File: src/rtl/debounce_multi_if.sv
`default_nettype none
// ============================================================================
//  Module   : debounce_multi_if
//  Purpose  : Signal bundle between raw board inputs and the multi-channel
//             debouncer. It carries the raw pins in, the debounced levels and
//             edge pulses out, and the optional sticky change-status flags.
//  Modports : slave  - the debouncer. It takes din and sts_clr and drives the
//                      rest.
//             master - the consumer or driver side. It drives din and
//                      sts_clr and observes the rest.
//  Signals  : din       [CH_NUM]  raw asynchronous inputs
//             db_out    [CH_NUM]  debounced level
//             rise_pls  [CH_NUM]  one-cycle pulse when db_out goes 0->1
//             fall_pls  [CH_NUM]  one-cycle pulse when db_out goes 1->0
//             any_chg   [1]       OR of every rise/fall pulse
//             sts_clr   [CH_NUM]  write-1-to-clear for chg_sts
//             chg_sts   [CH_NUM]  sticky change flags
//  Revision : 1.0  initial release
// ============================================================================
interface debounce_multi_if #(
  parameter int CH_NUM = 8
);

  logic [CH_NUM-1:0] din;
  logic [CH_NUM-1:0] db_out;
  logic [CH_NUM-1:0] rise_pls;
  logic [CH_NUM-1:0] fall_pls;
  logic              any_chg;
  logic [CH_NUM-1:0] sts_clr;
  logic [CH_NUM-1:0] chg_sts;

  modport slave (
    input  din,
    input  sts_clr,
    output db_out,
    output rise_pls,
    output fall_pls,
    output any_chg,
    output chg_sts
  );

  modport master (
    output din,
    output sts_clr,
    input  db_out,
    input  rise_pls,
    input  fall_pls,
    input  any_chg,
    input  chg_sts
  );

endinterface
`default_nettype wire

File: src/rtl/debounce_multi.sv
`default_nettype none
// ============================================================================
//  Module   : debounce_multi
//  Purpose  : Debouncer for slow board signals such as PRSNT#, buttons and
//             alerts, running on clk_1k. It has CH_NUM independent channels.
//             Each channel has a 2-flop synchroniser and separate rise and
//             fall filter depths. It also produces registered one-cycle edge
//             pulses.
//  Ports    : clk_1k      in   1 kHz free-running clock
//             cpld_rst_n  in   asynchronous active-low reset. Deassertion is
//                              synchronised externally.
//             bus         slave modport of debounce_multi_if. It carries din
//                         and sts_clr in, and db_out, rise_pls, fall_pls,
//                         any_chg and chg_sts out.
//  Params   : CH_NUM   number of channels (1..32)
//             DB_RISE  consecutive samples at 1 needed for db_out 0->1 (>=1)
//             DB_FALL  consecutive samples at 0 needed for db_out 1->0 (>=1)
//             RST_VAL  reset level of the synchroniser and db_out per channel
//  Config   : DEBOUNCE_STATUS_LATCH_EN
//             When defined, this builds the sticky chg_sts flags with
//             write-1-to-clear. When undefined, chg_sts is tied to zero and
//             sts_clr is ignored.
//  Latency  : When a din step is held stable, db_out follows 2+N clk_1k edges
//             later. N is DB_RISE or DB_FALL, depending on the new level.
//  Revision : 1.0  initial release
// ============================================================================
module debounce_multi #(
  parameter int               CH_NUM  = 8,
  parameter int               DB_RISE = 3,
  parameter int               DB_FALL = 1,
  parameter logic [CH_NUM-1:0] RST_VAL = {CH_NUM{1'b1}}
) (
  input  logic            clk_1k,
  input  logic            cpld_rst_n,
  debounce_multi_if.slave bus
);

  // --------------------------------------------------------------------------
  // Build-time parameter checks
  // --------------------------------------------------------------------------
  if (DB_RISE < 1) begin : g_chk_db_rise
    $error("debounce_multi: DB_RISE must be >= 1");
  end

  if (DB_FALL < 1) begin : g_chk_db_fall
    $error("debounce_multi: DB_FALL must be >= 1");
  end

  if ((CH_NUM < 1) || (CH_NUM > 32)) begin : g_chk_ch_num
    $error("debounce_multi: CH_NUM must be in 1..32");
  end

  // --------------------------------------------------------------------------
  // Constants
  // --------------------------------------------------------------------------
  localparam int c_DB_MAX = (DB_RISE > DB_FALL) ? DB_RISE : DB_FALL;
  localparam int c_CNT_W  = $clog2(c_DB_MAX + 1);

  // The last count value before the output flips is N-1. The counter never
  // goes past it.
  localparam logic [c_CNT_W-1:0] c_RISE_LAST = c_CNT_W'(DB_RISE - 1);
  localparam logic [c_CNT_W-1:0] c_FALL_LAST = c_CNT_W'(DB_FALL - 1);
  localparam logic [c_CNT_W-1:0] c_CNT_ONE   = c_CNT_W'(1);

  // --------------------------------------------------------------------------
  // State
  // --------------------------------------------------------------------------
  logic [CH_NUM-1:0]  r_s1;
  logic [CH_NUM-1:0]  r_s2;
  logic [CH_NUM-1:0]  r_db;
  logic [CH_NUM-1:0]  r_rise;
  logic [CH_NUM-1:0]  r_fall;
  logic [c_CNT_W-1:0] r_cnt [CH_NUM];

  logic [CH_NUM-1:0]  w_db_nxt;
  logic [CH_NUM-1:0]  w_rise_nxt;
  logic [CH_NUM-1:0]  w_fall_nxt;
  logic [c_CNT_W-1:0] w_cnt_nxt [CH_NUM];

  // --------------------------------------------------------------------------
  // Per-channel filter next state
  // A channel counts only while the synchronised sample disagrees with the
  // current debounced level. Any agreeing sample restarts the window. This
  // means a glitch shorter than N samples never reaches db_out. The depth N
  // is chosen by the candidate new level: a sample of 1 uses DB_RISE and a
  // sample of 0 uses DB_FALL. Because the candidate is always ~db_out while
  // counting, N cannot change mid-window.
  // --------------------------------------------------------------------------
  always_comb begin
    w_db_nxt   = r_db;
    w_rise_nxt = '0;
    w_fall_nxt = '0;
    for (int i = 0; i < CH_NUM; i++) begin
      w_cnt_nxt[i] = '0;
      if (r_s2[i] != r_db[i]) begin
        if (r_cnt[i] == (r_s2[i] ? c_RISE_LAST : c_FALL_LAST)) begin
          w_db_nxt[i]   = r_s2[i];
          w_rise_nxt[i] = r_s2[i];
          w_fall_nxt[i] = ~r_s2[i];
        end else begin
          w_cnt_nxt[i] = r_cnt[i] + c_CNT_ONE;
        end
      end
    end
  end

  // --------------------------------------------------------------------------
  // Registers
  // The synchroniser resets to RST_VAL rather than 0. Otherwise, with the pin
  // idle at the reset level, it would present a false change right after
  // reset. The edge pulses are registered together with db_out, so each pulse
  // is high in exactly the cycle where db_out first shows the new level.
  // --------------------------------------------------------------------------
  always_ff @(posedge clk_1k or negedge cpld_rst_n) begin
    if (!cpld_rst_n) begin
      r_s1   <= RST_VAL;
      r_s2   <= RST_VAL;
      r_db   <= RST_VAL;
      r_rise <= '0;
      r_fall <= '0;
      for (int i = 0; i < CH_NUM; i++) begin
        r_cnt[i] <= '0;
      end
    end else begin
      r_s1   <= bus.din;
      r_s2   <= r_s1;
      r_db   <= w_db_nxt;
      r_rise <= w_rise_nxt;
      r_fall <= w_fall_nxt;
      for (int i = 0; i < CH_NUM; i++) begin
        r_cnt[i] <= w_cnt_nxt[i];
      end
    end
  end

  assign bus.db_out   = r_db;
  assign bus.rise_pls = r_rise;
  assign bus.fall_pls = r_fall;
  assign bus.any_chg  = |(r_rise | r_fall);

  // --------------------------------------------------------------------------
  // Sticky change status
  // A new edge pulse takes priority over a coincident clear. This way, a
  // change that lands in the same cycle as software acknowledging the
  // previous one is not lost.
  // --------------------------------------------------------------------------
`ifdef DEBOUNCE_STATUS_LATCH_EN
  logic [CH_NUM-1:0] r_chg_sts;

  always_ff @(posedge clk_1k or negedge cpld_rst_n) begin
    if (!cpld_rst_n) begin
      r_chg_sts <= '0;
    end else begin
      r_chg_sts <= (r_chg_sts & ~bus.sts_clr) | r_rise | r_fall;
    end
  end

  assign bus.chg_sts = r_chg_sts;
`else
  logic [CH_NUM-1:0] w_unused_sts_clr;

  assign w_unused_sts_clr = bus.sts_clr;
  assign bus.chg_sts      = '0;
`endif

endmodule
`default_nettype wire

File: src/flat_wrapper.sv
// flat-port wrapper written by rule: the top's interface ports become plain ports
module debounce_multi_flat 
#(
  parameter int               CH_NUM  = 8,
  parameter int               DB_RISE = 3,
  parameter int               DB_FALL = 1,
  parameter logic [CH_NUM-1:0] RST_VAL = {CH_NUM{1'b1}}
)
  (clk_1k, cpld_rst_n, bus_din, bus_sts_clr, bus_db_out, bus_rise_pls, bus_fall_pls, bus_any_chg, bus_chg_sts);
  debounce_multi_if #(.CH_NUM(CH_NUM)) bus_i ();
  input  logic clk_1k;
  input  logic cpld_rst_n;
  input wire logic [$bits(bus_i.din)-1:0] bus_din;
  input wire logic [$bits(bus_i.sts_clr)-1:0] bus_sts_clr;
  output wire logic [$bits(bus_i.db_out)-1:0] bus_db_out;
  output wire logic [$bits(bus_i.rise_pls)-1:0] bus_rise_pls;
  output wire logic [$bits(bus_i.fall_pls)-1:0] bus_fall_pls;
  output wire logic [$bits(bus_i.any_chg)-1:0] bus_any_chg;
  output wire logic [$bits(bus_i.chg_sts)-1:0] bus_chg_sts;
  assign bus_i.din = bus_din;
  assign bus_i.sts_clr = bus_sts_clr;
  assign bus_db_out = bus_i.db_out;
  assign bus_rise_pls = bus_i.rise_pls;
  assign bus_fall_pls = bus_i.fall_pls;
  assign bus_any_chg = bus_i.any_chg;
  assign bus_chg_sts = bus_i.chg_sts;
  debounce_multi #(.CH_NUM(CH_NUM), .DB_RISE(DB_RISE), .DB_FALL(DB_FALL), .RST_VAL(RST_VAL)) u_core (.clk_1k(clk_1k), .cpld_rst_n(cpld_rst_n), .bus(bus_i));
endmodule
File: config.mk
export PLATFORM = asap7
export DESIGN_NAME = debounce_multi_flat
export DESIGN_NICKNAME = d
export VERILOG_FILES = /design/src/rtl/debounce_multi_if.sv /design/src/rtl/debounce_multi.sv /design/src/flat_wrapper.sv
export SDC_FILE = /design/constraint.sdc
export NUM_CORES = 1
export LEC_CHECK = 0
export BUFFER_PORTS_ARGS = -buffer_cell BUFx4_ASAP7_75t_R
export CAP_MARGIN = 10
export CORE_UTILIZATION = 30
export CORNER = BC
export DETAILED_ROUTE_END_ITERATION = 8
export PLACE_DENSITY = 0.51
export SYNTH_ARGS = -nofsm -noshare
export SYNTH_HDL_FRONTEND = slang
export SYNTH_SLANG_ARGS = --single-unit
File: constraint.sdc
# times in ps, capacitances in fF
create_clock -name clk_1k -period 162 [get_ports clk_1k]
set_input_delay 32.4 -clock clk_1k [delete_from_list [all_inputs] [get_ports clk_1k]]
set_output_delay 32.4 -clock clk_1k [all_outputs]
set_load 5 [all_outputs]
==> summary.md, run 1 <==
| Metric | Value |
|---|---|
| Iteration-0 DRC Markers | `34` |
| First-pass GRT wire length | `964 um` |
| Cells after synthesis | `around 220` |
| WL per Instance | `1.36 um` |
| Cell internal pwr | `0.00116 W` |
| Setup Skew | `2.96 ps` |
| Via density per instance | `5.38` |
| Fmax | `5.02 GHz` |
| Final Hold Vio Count | `0` |
| Distinct cells, synth | `20` |
| Clock root cell | `BUFx4` |
| Final worst slack | `-37.2 ps` |
| Fill count | `588` |
| R2r startpoint | `u_core.bus.db_out[7]$_DFFE_PN1P_` |
| Worst path required time | `130 ps` |
| Pwr Total | `between 0.0015 and 0.002 W` |
| Biggest area consumer among synthesized cells | `DFFASRHQNx1` |
| Syn Std Cell Area | `34.6 um^2` |
| Worst hold slack | `2.12 ps` |
| Max Slew Vio Count | `0` |
| Critical Path Fanout Max | `2` |
| Num rows | `39` |
| Switching Share | `38.3%` |
| Hold depth | `2` |
| Final HPWL DP | `431 um` |
| Final wirelength | `579 um` |
| # nets final | `about 370` |
| Status | `complete, but fails checks` |
| Top-area cell type share of the netlist area | `61.3%` |
| Pwr Density | `41000 nW/um^2` |
| Share of layout cells above drive strength 1 | `a little under a third` |
| Crit path DAT | `167 ps` |
| Final critical-path share of the clock period | `123%` |
| Type of the worst setup path | `flop to output port` |
| Main combinational cell family by area after synthesis | `simple AND/OR/NAND/NOR gates` |
| End of the worst hold path | `u_core.r_s1[4]$_DFF_PN1_` |
| Clk sinks | `56` |
| H-tree Lvls | `2` |
| Layout area overhead | `32.9%` |
| Setup violations, final | `1` |
| Cell count of the worst reg-to-reg path | `4` |
| CTS tree | `done` |
| Placed cells | `391` |
| Adder-Cell Fraction of Synth Area | `0%` |
| R2R Setup Slk | `roughly 33 ps` |
| Switching pwr | `between 0.0007 and 0.0008 W` |
| Die Y | `12.7 um` |
| Xor and xnor area share after synthesis | `3.79%` |
| I/O Buffers | `34` |
| Worst hold start | `bus_din[4]` |
| Worst-Margin Slew | `between 60 and 70 ps` |
| # IOs | `51` |
| Final min period | `199 ps` |
| Reg power frac | `just under 40%` |
| Vias in the first global route | `around 2100` |
| Starting Density | `30.7%` |
| Comb pwr share | `48.9%` |
| Grt total ovfl | `0` |
| Setup_tns | `-37.2 ps` |
| GPL Wtd Cong | `0.494` |
| Die W | `12.7 um` |
| M4 WL post-DR | `34 um` |
| DRC errors left | `0` |
| Max Root-Sink Buffers | `2` |
| Avg Cell Area, Syn | `0.155 um^2` |
| M3 wire len | `~290 um` |
| Post-route ant nets | `0` |
| CTS clk-pin slew, worst paths | `21 ps` |
| Simple-gate share of the synthesized area | `15.0%` |
| Normalized max-slew margin | `79.6%` |
| Sequential-to-total area share from yosys stat | `between 60% and 70%` |
| Unrepaired setup endpoints after global routing | `yes` |
| Pre-antenna DRT Iters | `3` |
| Clock network fraction of total power | `11.6%` |
| #FFs+latches synth | `56` |
| Crit Reg-Reg Endpoint | `u_core.r_cnt[1]$_DFF_PN0_` |
| Clock Latency Late Sink | `43 ps` |
| Tot GR Track Use | `4.48%` |
| Area of the core | `113 um^2` |
| MaxCap Viol Count | `0` |
| Ys Warns | `1` |
| Routed vias | `~2300` |
| Compound-Gate Fraction of Synth Area | `10.4%` |
| Ranking of synthesized cells by area | `DFFASRHQNx1 61%, AND4x1 5.9%, INVx1 5.8%` |
| VDD IR max | `9.40 mV` |
| Startpoint Class | `flop` |
| Layout Cells excl Fill | `between 400 and 500` |
| P_leak | `21.5 nW` |
| Cts bufs inserted | `5` |
| Crit. End Element | `output port` |
| Die area | `approximately 160 um^2` |
| Failing checks | `negative setup slack` |
| Diodes inserted | `0` |
| Hold WC Path Type | `input port to flop` |
| Largest net degree at the start of global routing | `28` |
| Wl on M2 | `240 um` |
[sequential cells by signal, summed over array words and instances (netlist names)]
signal / flops
u_core.r_cnt: 16
u_core.bus.rise_pls: 8
u_core.bus.fall_pls: 8
u_core.r_s1: 8
u_core.r_s2: 8
u_core.bus.db_out: 8
[worst max path at each step]
stage          cells past startpoint                        startpoint  slack (ps)           to
2_1_floorplan                      3  u_core.bus.fall_pls[7]$_DFF_PN0_          21  bus_any_chg
3_3_place_gp                       4  u_core.bus.rise_pls[0]$_DFF_PN0_           2  bus_any_chg
3_5_place_dp                       4  u_core.bus.rise_pls[0]$_DFF_PN0_           2  bus_any_chg
4_1_cts                            4  u_core.bus.fall_pls[1]$_DFF_PN0_         -39  bus_any_chg
5_1_grt                            4  u_core.bus.rise_pls[0]$_DFF_PN0_         -43  bus_any_chg
6_report                           4  u_core.bus.fall_pls[4]$_DFF_PN0_         -37  bus_any_chg
[metal layers]
layer  GRT usage (%)  vias up  part of all wire, %
M1                 -      894                    -
M2              10.4     1287                   41
M4              1.71       28                  5.9
M6                 0        0                    0
M3              8.76       77                   50
M7                 0        -                    0
M5              1.11        0                  2.8
[kinds of logic after synthesis]
family	Yosys count
other cells	2
flops	56
buf+inv	64
compound gates	38
xor+xnor	8
simple gates	55
[critical path, stage by stage, from the launching register on]
cell and delay (ps):
DFFASRHQNx1 44, AND4x1 24, AND5x1 29, NAND2x1 10, BUFx6f 16
[cell type report]
| type | count | area (um^2) | area share, % |
|---|---|---|---|
| sequential | 56 | 21.2 | 46.1 |
| multi-input combinational | 101 | 10.1 | 21.9 |
| timing repair buffer | 67 | 6.59 | 14.3 |
| tie | 64 | 2.80 | 6.09 |
| inverter | 54 | 2.51 | 5.45 |
| tap | 78 | 2.27 | 4.94 |
| clock buffer | 5 | 0.510 | 1.11 |
[power by group through the flow]
stage          Clock (W)  Sequential (W)  Combinational [W]
3_3_place_gp           0        0.000783           0.000773
5_1_grt         0.000239        0.000758           0.000961
6_report        0.000218        0.000745           0.000921
3_5_place_dp           0        0.000782           0.000777
2_1_floorplan          0        0.000745           0.000621
4_1_cts         0.000226        0.000747           0.000881
[what timing repair did]
action,4_1_cts,5_1_grt
setup buffers,13,7
hold buffers,9,0
hold endpoints to repair,13,0
endpoints found under the setup margin,10,11
resized for setup,6,9
pin swaps,5,2
[cell usage in the layout (no fill, tap or decap)]
cell type and count:
BUFx4 30, OR4x1 2, BUFx2 9, DFFASRHQNx1 56, BUFx4f 5, XNOR2x2 2
AO21x1 22, NAND2x1 3, XOR2x2 4, OA21x2 14, NOR2x1 2, BUFx6f 6
XNOR2x1 2, AND4x1 20, BUFx3 22, TIEHIx1 56, AND3x1 20, TIELOx1 8
AND2x2 4, INVx2 10, AND5x1 2, INVx1 44, OR3x1 2, AOI21x1 2
[Yosys cell counts]
cell and instances:
DFFASRHQNx1 56, INVx1 46, AO21x1 22, AND3x1 20, AND4x1 20, OA21x2 14
BUFx2 10, INVx2 8, AND2x2 4, XOR2x2 4, NAND2x1 3, AND5x1 2
AOI21x1 2, NOR2x1 2, OR3x1 2, OR4x1 2, XNOR2x1 2, XNOR2x2 2
TIEHIx1 1, TIELOx1 1
[metrics by stage]
step	instance area, um^2	utilization, %	worst slack, ps
after floorplan	37.3	-	21.4
after global placement	42.8	38.0	1.99
after detailed placement	42.8	38.0	1.51
after CTS	45.2	40.2	-38.6
after global routing	46.0	40.9	-43.4
final	46.0	40.9	-37.2
Note: power is estimated with default switching activity, not from simulation.
==> run 2, diff against run 1 <==
CORE_UTILIZATION = 50   (was 30)
PLACE_DENSITY = 0.75   (was 0.51)
==> run 2 against run 1 <==
The run still ends with negative setup slack unresolved. Final area down 1.3%. Sequential share of layout area up 0.62 points. Global-route usage up 2.1 points. Critical endpoint unchanged. Critical path type unchanged. Core utilization up 27 points. Count of clock-buffer cells in the layout up 1.
==> summary.md, run 2 (same netlist as run 1, synthesis figures left out) <==
| Metric | Value |
|---|---|
| Final worst slack | `-36.6 ps` |
| WL per Instance | `1.33 um` |
| Via density per instance | `~5.6` |
| Worst path required time | `roughly 130 ps` |
| Fill count | `around 350` |
| I/O Buffers | `34` |
| Layout area overhead | `31.1%` |
| Final HPWL DP | `378 um` |
| Setup Skew | `4.40 ps` |
| DRC errors left | `0` |
| # nets final | `366` |
| CTS clk-pin slew, worst paths | `37 ps` |
| Cts bufs inserted | `5` |
| Largest net degree at the start of global routing | `57` |
| Hold WC Path Type | `input port to async pin` |
| Pwr Density | `42100 nW/um^2` |
| Diodes inserted | `0` |
| Crit path DAT | `between 150 and 200 ps` |
| Final min period | `199 ps` |
| Type of the worst setup path | `flop to output port` |
| Worst-Margin Slew | `122 ps` |
| Clock Latency Late Sink | `43 ps` |
| GPL Wtd Cong | `0.550` |
| P_leak | `21.0 nW` |
| Grt total ovfl | `0` |
| Register area | `approximately 21 um^2` |
| Tot GR Track Use | `6.56%` |
| Final core occ | `67.8%` |
| Failing checks | `negative setup slack` |
| Worst hold slack | `2.09 ps` |
| Final wirelength | `around 540 um` |
| Clk sinks | `56` |
| Unrepaired setup endpoints after global routing | `yes` |
| Die area | `107 um^2` |
| Final critical-path share of the clock period | `123%` |
| Clock root cell | `BUFx2` |
| Iteration-0 DRC Markers | `40` |
| Vias in the first global route | `roughly 2200` |
| Final Hold Vio Count | `0` |
| VDD IR max | `13.3 mV` |
| Fmax | `just over 5 GHz` |
| Routed vias | `2310` |
| Largest register FFs | `16` |
| Biggest register | `u_core.r_cnt` |
| Max Slew Vio Count | `0` |
| CTS tree | `done` |
| Max Root-Sink Buffers | `2` |
| Num rows | `30` |
| MaxCap Viol Count | `0` |
| Share of layout cells above drive strength 1 | `between 30% and 40%` |
| Normalized max-slew margin | `61.8%` |
| Worst slack, placed | `5.60 ps` |
| Setup violations, final | `1` |
| Status | `complete, but fails checks` |
| Most frequent cells in the layout | `56 x DFFASRHQNx1, 56 x TIEHIx1, 45 x INVx1` |
| Post-route ant nets | `0` |
| Critical Path Fanout Max | `2` |
| Die Y | `10.3 um` |
| Setup_tns | `-36.6 ps` |
| Startpoint Class | `flop` |
| Area of the core | `66.9 um^2` |
| Starting Density | `51.7%` |
| Pre-antenna DRT Iters | `4` |
| H-tree Lvls | `2` |
| # IOs | `51` |
| First-pass GRT wire length | `937 um` |
| Area occupied by multi-input gates | `10.1 um^2` |
| Crit. End Element | `output port` |
| Cell count of the worst reg-to-reg path | `4` |
| Die W | `10.3 um` |
-- run 2: metal layers --
metal / wire [um] / vias to the layer above / part of all wire [%] / track usage (%)
M7: 0 / - / 0 / 0
M6: 0 / 0 / 0 / 0
M5: 12 / 0 / 2.2 / 1.91
M4: 45 / 26 / 8.3 / 2.32
M3: 289 / 124 / 53 / 13.7
M2: 195 / 1265 / 36 / 14.0
M1: - / 895 / - / -
-- run 2: worst max-delay path, stage by stage (launching register included) --
cell,delay (ps)
DFFASRHQNx1,48
AND4x1,23
AND5x1,28
NAND2x1,9
BUFx6f,15
-- run 2: repair_timing --
action | in CTS | in global routing
pin swaps | 5 | 0
endpoints found under the setup margin | 9 | 10
resized for setup | 6 | 8
setup buffers | 16 | 0
hold buffers | 16 | 0
hold endpoints to repair | 8 | 0
-- run 2: layout make-up --
| cell class | instances | share of cell area [%] |
|---|---|---|
| Tie cell | 64 | 6.17 |
| Timing Repair Buffer | 66 | 13.8 |
| Tap cell | 60 | 3.85 |
| Sequential cell | 56 | 46.8 |
| Clock inverter | 2 | 0.353 |
| Clock buffer | 6 | 1.32 |
| Inverter | 54 | 5.49 |
| Multi-Input combinational cell | 101 | 22.2 |
-- run 2: through the flow --
step	total power, W	cell area (um^2)	cells
floorplan	0.00137	37.3	285
global placement	0.00153	41.8	369
detailed placement	0.00155	41.8	369
CTS	0.00190	45.3	409
global route	0.00197	45.4	409
finish	0.00191	45.4	409
-- run 2: worst paths after layout --
kind,endpoint,startpoint,slack (ps)
worst min-delay path,u_core.r_cnt[1]$_DFF_PN0_,cpld_rst_n,2
worst max register to register,u_core.r_cnt[7]$_DFF_PN0_,u_core.bus.db_out[4]$_DFFE_PN1P_,29
min in group clk_1k,u_core.r_s1[3]$_DFF_PN1_,bus_din[3],13
worst max-delay path,bus_any_chg,u_core.bus.rise_pls[1]$_DFF_PN0_,-37
max in group asynchronous,u_core.bus.db_out[5]$_DFFE_PN1P_,cpld_rst_n,96
worst min register to register,u_core.r_s2[2]$_DFF_PN1_,u_core.r_s1[2]$_DFF_PN1_,32
-- run 2: power breakdown --
group | internal (W) | switching, W | total, W | leakage, nW
logic | 0.000483 | 0.000423 | 0.000906 | 14.3
registers | 0.000590 | 0.000155 | 0.000745 | 6.11
clock network | 0.0000932 | 0.000166 | 0.000259 | 0.560
